===== config.mk =====
export PLATFORM = ihp-sg13g2
export DESIGN_NAME = stat_health_mon
export DESIGN_NICKNAME = d
export VERILOG_FILES = /design/src/rtl/stat_health_mon.sv
export SDC_FILE = /design/constraint.sdc
export NUM_CORES = 1
export LEC_CHECK = 0
export ABC_CLOCK_PERIOD_IN_PS = 2800
export BUFFER_PORTS_ARGS = -buffer_cell sg13g2_buf_2
export CORE_MARGIN = 25
export CORE_UTILIZATION = 29
export CTS_CLUSTER_DIAMETER = 100
export DETAILED_ROUTE_END_ITERATION = 7
export SETUP_SLACK_MARGIN = 0.4
export SLEW_MARGIN = 20
export SYNTH_ARGS = -nofsm -noshare
export SYNTH_HDL_FRONTEND = slang
export SYNTH_SLANG_ARGS = --single-unit

===== constraint.sdc =====
create_clock -name clk -period 2.8 [get_ports clk]
set_input_delay 0.14 -clock clk [delete_from_list [all_inputs] [get_ports clk]]
set_output_delay 0.14 -clock clk [all_outputs]
set_load 0.01 [all_outputs]

===== src/rtl/stat_health_mon.sv =====
// rtl/stat_health_mon.sv - windowed per-word statistics health monitor with sticky alarm
// Optional run-length check: define STAT_HEALTH_MON_RUNLEN_CHECK_EN.
module stat_health_mon #(
  parameter int WORD_SIZE  = 256,
  parameter int BIT_RES    = $clog2(WORD_SIZE),
  parameter int WIN_LEN    = 1024,
  parameter int FAIL_LIMIT = 3,
  localparam int CW = $clog2(WIN_LEN) + 1,
  localparam int FW = $clog2(FAIL_LIMIT) + 1
) (
  input  logic               clk,
  input  logic               rst,
  input  logic               stat_valid,
  input  logic [BIT_RES-1:0] ones,
  input  logic [BIT_RES-1:0] change_sign_count,
  input  logic [BIT_RES-1:0] ones_max_len,
  input  logic [BIT_RES-1:0] zeros_max_len,
  input  logic [BIT_RES-1:0] ones_lo,
  input  logic [BIT_RES-1:0] ones_hi,
  input  logic [BIT_RES-1:0] cs_lo,
  input  logic [BIT_RES-1:0] cs_hi,
  input  logic [BIT_RES-1:0] run_max,
  input  logic [CW-1:0]      win_fail_tol,
  input  logic               start,
  input  logic               abort,
  input  logic               alarm_clr,
  output logic               busy,
  output logic               done,
  output logic               win_pass,
  output logic [CW-1:0]      fail_cnt,
  output logic [FW-1:0]      consec_fail,
  output logic               alarm
);

  typedef enum logic [1:0] {IDLE, RUN, REPORT} state_t;

  localparam logic [CW-1:0] WIN_LAST = CW'(WIN_LEN - 1);
  localparam logic [CW-1:0] WIN_MAX  = CW'(WIN_LEN);
  localparam logic [FW-1:0] LIMIT    = FW'(FAIL_LIMIT);

  state_t          state, state_nxt;
  logic [CW-1:0]   word_cnt, fail_acc;
  logic            clr_cnt, accept, word_fail, win_fail;
  logic [FW-1:0]   cf_inc;

  always_comb begin
    word_fail = (ones < ones_lo) || (ones > ones_hi) ||
                (change_sign_count < cs_lo) || (change_sign_count > cs_hi);
`ifdef STAT_HEALTH_MON_RUNLEN_CHECK_EN
    word_fail = word_fail || (ones_max_len > run_max) || (zeros_max_len > run_max);
`endif
  end

`ifndef STAT_HEALTH_MON_RUNLEN_CHECK_EN
  logic unused_runlen;
  assign unused_runlen = ^{ones_max_len, zeros_max_len, run_max};
`endif

  always_ff @(posedge clk or posedge rst) begin
    if (rst) state <= IDLE;
    else     state <= state_nxt;
  end

  // abort is checked before the word accept so it also beats the final-word transition
  always_comb begin
    state_nxt = state;
    clr_cnt   = 1'b0;
    accept    = 1'b0;
    case (state)
      IDLE: begin
        if (start) begin
          state_nxt = RUN;
          clr_cnt   = 1'b1;
        end
      end
      RUN: begin
        if (abort) begin
          state_nxt = IDLE;
        end else if (stat_valid) begin
          accept = 1'b1;
          if (word_cnt == WIN_LAST) state_nxt = REPORT;
        end
      end
      REPORT: begin
        if (start) begin
          state_nxt = RUN;
          clr_cnt   = 1'b1;
        end else begin
          state_nxt = IDLE;
        end
      end
      default: state_nxt = IDLE;
    endcase
  end

  always_ff @(posedge clk or posedge rst) begin
    if (rst) begin
      word_cnt <= '0;
      fail_acc <= '0;
    end else if (clr_cnt) begin
      word_cnt <= '0;
      fail_acc <= '0;
    end else if (accept) begin
      word_cnt <= word_cnt + 1'b1;
      if (word_fail && (fail_acc != WIN_MAX)) fail_acc <= fail_acc + 1'b1;
    end
  end

  assign win_fail = (fail_acc > win_fail_tol);
  assign cf_inc   = (consec_fail == LIMIT) ? LIMIT : consec_fail + 1'b1;

  // alarm set uses the post-increment count so a saturated streak keeps re-asserting it over alarm_clr
  always_ff @(posedge clk or posedge rst) begin
    if (rst) begin
      win_pass    <= 1'b0;
      fail_cnt    <= '0;
      consec_fail <= '0;
      alarm       <= 1'b0;
    end else begin
      if (state == REPORT) begin
        win_pass    <= !win_fail;
        fail_cnt    <= fail_acc;
        consec_fail <= win_fail ? cf_inc : '0;
      end
      if ((state == REPORT) && win_fail && (cf_inc == LIMIT)) alarm <= 1'b1;
      else if (alarm_clr)                                     alarm <= 1'b0;
    end
  end

  assign busy = (state == RUN);
  assign done = (state == REPORT);

endmodule

# After elaboration in Yosys (flattened, before gate mapping)
# Index checks and enable logic that the tools add are counted.
# totals
out_inout_bits	18
in_bits	89
reg_bits	40
# op_classes
n_reduce_logical	14
magnitude_cmp	5
eq_ne	9
muxes	20
addsub	3
# op_table
op	count
$mux 11	5
$add 11x1->11 const B	2
$gt 8x8->1	2
$lt 8x8->1	2
$eq 11x10->1 const B	1
$gt 11x11->1	1
$ne 11x11->1 const B	1
$mux 1	8
$mux 2	4
$eq 3x2->1 const B	2
$mux 3	2
$pmux 2 s3	1
$reduce_bool 2->1	3
$add 3x1->3 const B	1
$logic_and 1x1->1	3
$logic_or 1x1->1	3
$ne 3x2->1 const B	1
$ne 3x3->1 const B	1
$reduce_and 3->1	1
$eq 2x1->1 const B	1
$eq 2x2->1 const B	1
$logic_not 2->1	1
$ne 2x2->1 const B	1
$reduce_and 2->1	1
2 further kinds	2

# Depth between registers and ports, before layout
# logic_depth
word_depth	8
depth_mapped	9

# Least setup slack after synthesis
# Ideal clock, no wire load.
# synth_path
kind	register to register
startpoint	register state[0]
endpoint	register fail_acc[10]
arrival_time_ns	1.247
required_time_ns	2.678
path_stages_with_launch	9
setup_slack_ns	1.431
path_cell_list	dfrbpq_1 > nor2b_1 > nor2b_1 > and2_1 > buf_4 > nand4_1 > buf_2 > nor4_1 > mux2_1
# synth_lines
element	line_no	text
start: declaration	41	state_t state, state_nxt;
start signal: assignment	61	else state <= state_nxt;
$eq 2x1->1	n/a	
named net busy	27	output logic busy,
$mux 1	69	case (state)
$reduce_bool 2->1 (no source line)	n/a	
$reduce_and 2->1 (no source line)	n/a	
end signal: assignment	105	if (word_fail && (fail_acc != WIN_MAX)) fail_acc <= fail_acc + 1'b1;
end: declaration	42	logic [CW-1:0] word_cnt, fail_acc;
# The timed path passes the listed nets, and every way through them passes these cells.
# A chain may end at the register's enable or synchronous reset.

# Final worst setup path
# layout_path
startpoint	register state[0]
endpoint	register fail_acc[10]
# layout_between
elab_chain_cells	5
# layout_lines
element	line_no
$eq 2x2->1 / $logic_not 2->1 (equally long branches)	69
$reduce_or 2->1 (no source line)	n/a
$mux 1	n/a
$reduce_bool 2->1 (no source line)	n/a
$reduce_and 2->1 (no source line)	n/a
# Several ways; a longest one is shown, not always the timed one.

==> results_dict.tcl <==
set metrics [dict create \
    cpLargestDelayFamily "simple AND/OR/NAND/NOR gates" \
    hold_violations 0 \
    synth_top_area_share_pct 38.9 \
    cp_max_fo 8 \
    timing.hold.ws_ps 147 \
    htreeDepth 3 \
    pin_count 107 \
    ys.warnings.count 1 \
    grt_max_degree 9 \
    skew_ps 6.99 \
    nets 544 \
    yosysTopAreaCell "dfrbpq_1" \
    clk_pin_slew_ps 40 \
    power_density_mw_per_mm2 199 \
    min_from "abort" \
    track_usage_pct 4.57 \
    port_buffers 82 \
    p_leak_nw 700 \
    cp_cell_sequence "nor2b_1 -> nor2b_1 -> and2_1 -> nand4_1 -> nor4_1 -> mux2_1" \
    maxCapViolations 0 \
    setup_tns_ps 0 \
    ys_seq_area_share_pct 38.9 \
    netlist_area_mm2 0.00504 \
    drive_gt1_share_pct 22.1 \
    grt_pass1_wl_um 17300 \
    fin_util_pct 35.3 \
    cts-root-buf "buf_4" \
    status "finished, final reports clean" \
    vias 2656 \
    max_freq_ghz 0.629 \
    wirelength_um 11200 \
    synth_nets 443 \
    coreArea_mm2 0.0168 \
    cts_buffer_depth 2 \
    worstPathArrival_ps 1700 \
    drc 0 \
    peakVddDrop_uv 1730 \
    drt.antenna.violating_nets 0 \
    slew_viol_final 0 \
    route.metal4.wl_um 141 \
    cts_sinks 40 \
    tightest_slew_ps 420 \
    critPathMaxStageDelay_ps 390 \
    setup.worst_path.start "state[0]" \
    place_area_mm2 0.00581 \
    synth_area_leaders "dfrbpq_1, nand2b_1, o21ai_1" \
    metal3WireLength_um 5600 \
    worst_ep_required_time_ps 2910 \
    vias_per_cell 5.86 \
    die-area_mm2 0.0331 \
    gp_congestion 0.565 \
    holdBufCountCts 0 \
    path_common_cell "nor2b_1" \
    clk_latency_ps 230 \
    critPathBufInv 0 \
    rows 34 \
    stdcell_area_mm2 0.00594 \
    cp-end-kind "flip-flop" \
    antenna_found_initial 0 \
    syn_inst 354 \
    floorplan.initialDensity_pct 29.9 \
    crit_slowest_cell "nand4_1" \
    post-route-min-period_ps 1590 \
    cts_tree "built" \
    overflow 0 \
    die_h_um 182 \
    grt_pass1_vias 2785 \
    path_class "reg -> reg" \
    min_period_over_period_pct 56.8 \
    rsz0062_at_grt "no" \
    cts_resized 0 \
    drtPass1Iterations 4 \
    topRoutingLayerUsed "Metal4" \
    antenna_cells 0 \
    wl_per_cell_um 24.7 \
    drtIter0Drc 140 \
    place_hpwl_um 9350 \
    cts_buffers 9 \
    setup_viol 0 \
    avgSynthCellArea_um2 14.2 \
    synthDistinctLibCells 29 \
    cp-start-kind "flip-flop" \
    wl_metal2_um 5430 \
    hold_path.class "in -> reg" \
    r2r-start "state[0]" \
    well_tap_count 0 \
    die_w_um 182 \
    relSlewSlack_pct 83.2 \
    ys_ff_latch 40 \
    synthToLayoutAreaGrowth_pct 17.9 \
    postCtsSetupBuffers 0 \
    drv_fanout 0 \
]
[stage by stage]
step,worst slack [ps],cells,total power [mW]
global placement,1160,444,0.948
detailed placement,1130,444,0.954
floorplan,1430,354,0.892
finish,1210,453,1.19
global route,1010,453,1.23
CTS,1200,453,1.19
[per-layer routing]
| metal | global-route usage [%] | up-vias |
|---|---|---|
| Metal5 | 0 | - |
| Metal1 | - | 1450 |
| Metal2 | 10.6 | 1172 |
| Metal3 | 7.95 | 34 |
| Metal4 | 0 | 0 |
[synth_stat cells (all sizes together)]
master  instances
buf            11
dfrbpq         40
nor2           36
nand4          14
a21o            2
nor3            8
inv            23
nand3          14
nor2b          20
and2            4
mux2           10
nand2          30
xor2           16
a21oi          17
a221oi          8
xnor2          11
a22oi           7
or3             5
nand2b         34
nor4           11
o21ai          31
nand3b          2
[cell usage in the layout, fill, tap and decap left out]
cell / n
a21o_1: 2
a21oi_1: 12
a21oi_2: 5
a221oi_1: 8
a22oi_1: 7
and2_1: 4
buf_1: 19
buf_2: 82
buf_4: 9
dfrbpq_1: 40
inv_1: 22
inv_2: 1
mux2_1: 10
nand2_1: 30
nand2b_1: 34
nand3_1: 14
nand3b_1: 2
nand4_1: 14
nor2_1: 36
nor2b_1: 19
nor2b_2: 1
nor3_1: 8
nor4_1: 9
nor4_2: 2
o21ai_1: 31
or3_1: 5
xnor2_1: 11
xor2_1: 16
[final timing paths]
kind | end | cells after the start | slack (ps)
max reg2reg | fail_acc[10] | 6 | 1210
max in group asynchronous | consec_fail[0] | 5 | 1920
min in group asynchronous | word_cnt[5] | 2 | 190
max | fail_acc[10] | 6 | 1210
min reg2reg | state[1] | 1 | 250
min | state[0] | 3 | 150
[power breakdown]
group          internal, mW  switching (mW)
clock network         0.118           0.122
registers             0.784         0.00733
logic                0.0727          0.0802
[area by class of cell]
cell class,instances,area [µm²]
Fill cell,1135,10900
Multi-Input combinational cell,280,2840
Sequential cell,40,1960
Timing Repair Buffer,101,882
Clock buffer,9,131
Inverter,23,127
[state kept, by name (all words and copies together), names as in the netlist]
register and count:
state 2, fail_cnt 11, word_cnt 11, win_pass 1
consec_fail 3, fail_acc 11, alarm 1
[worst min-delay path: cells and delay by family]
family	cells	cell delay [ps]
compound gates	1	100
buf+inv	1	50
simple gates	1	40
[kinds of logic after synthesis]
group | count (synthesis) | synth area share, %
simple gates | 178 | 31.6
compound gates | 65 | 13.5
flops | 40 | 38.9
buf+inv | 34 | 4.68
xor+xnor | 27 | 7.78
mux | 10 | 3.60
No activity file was read; power rests on OpenSTA's default activity.
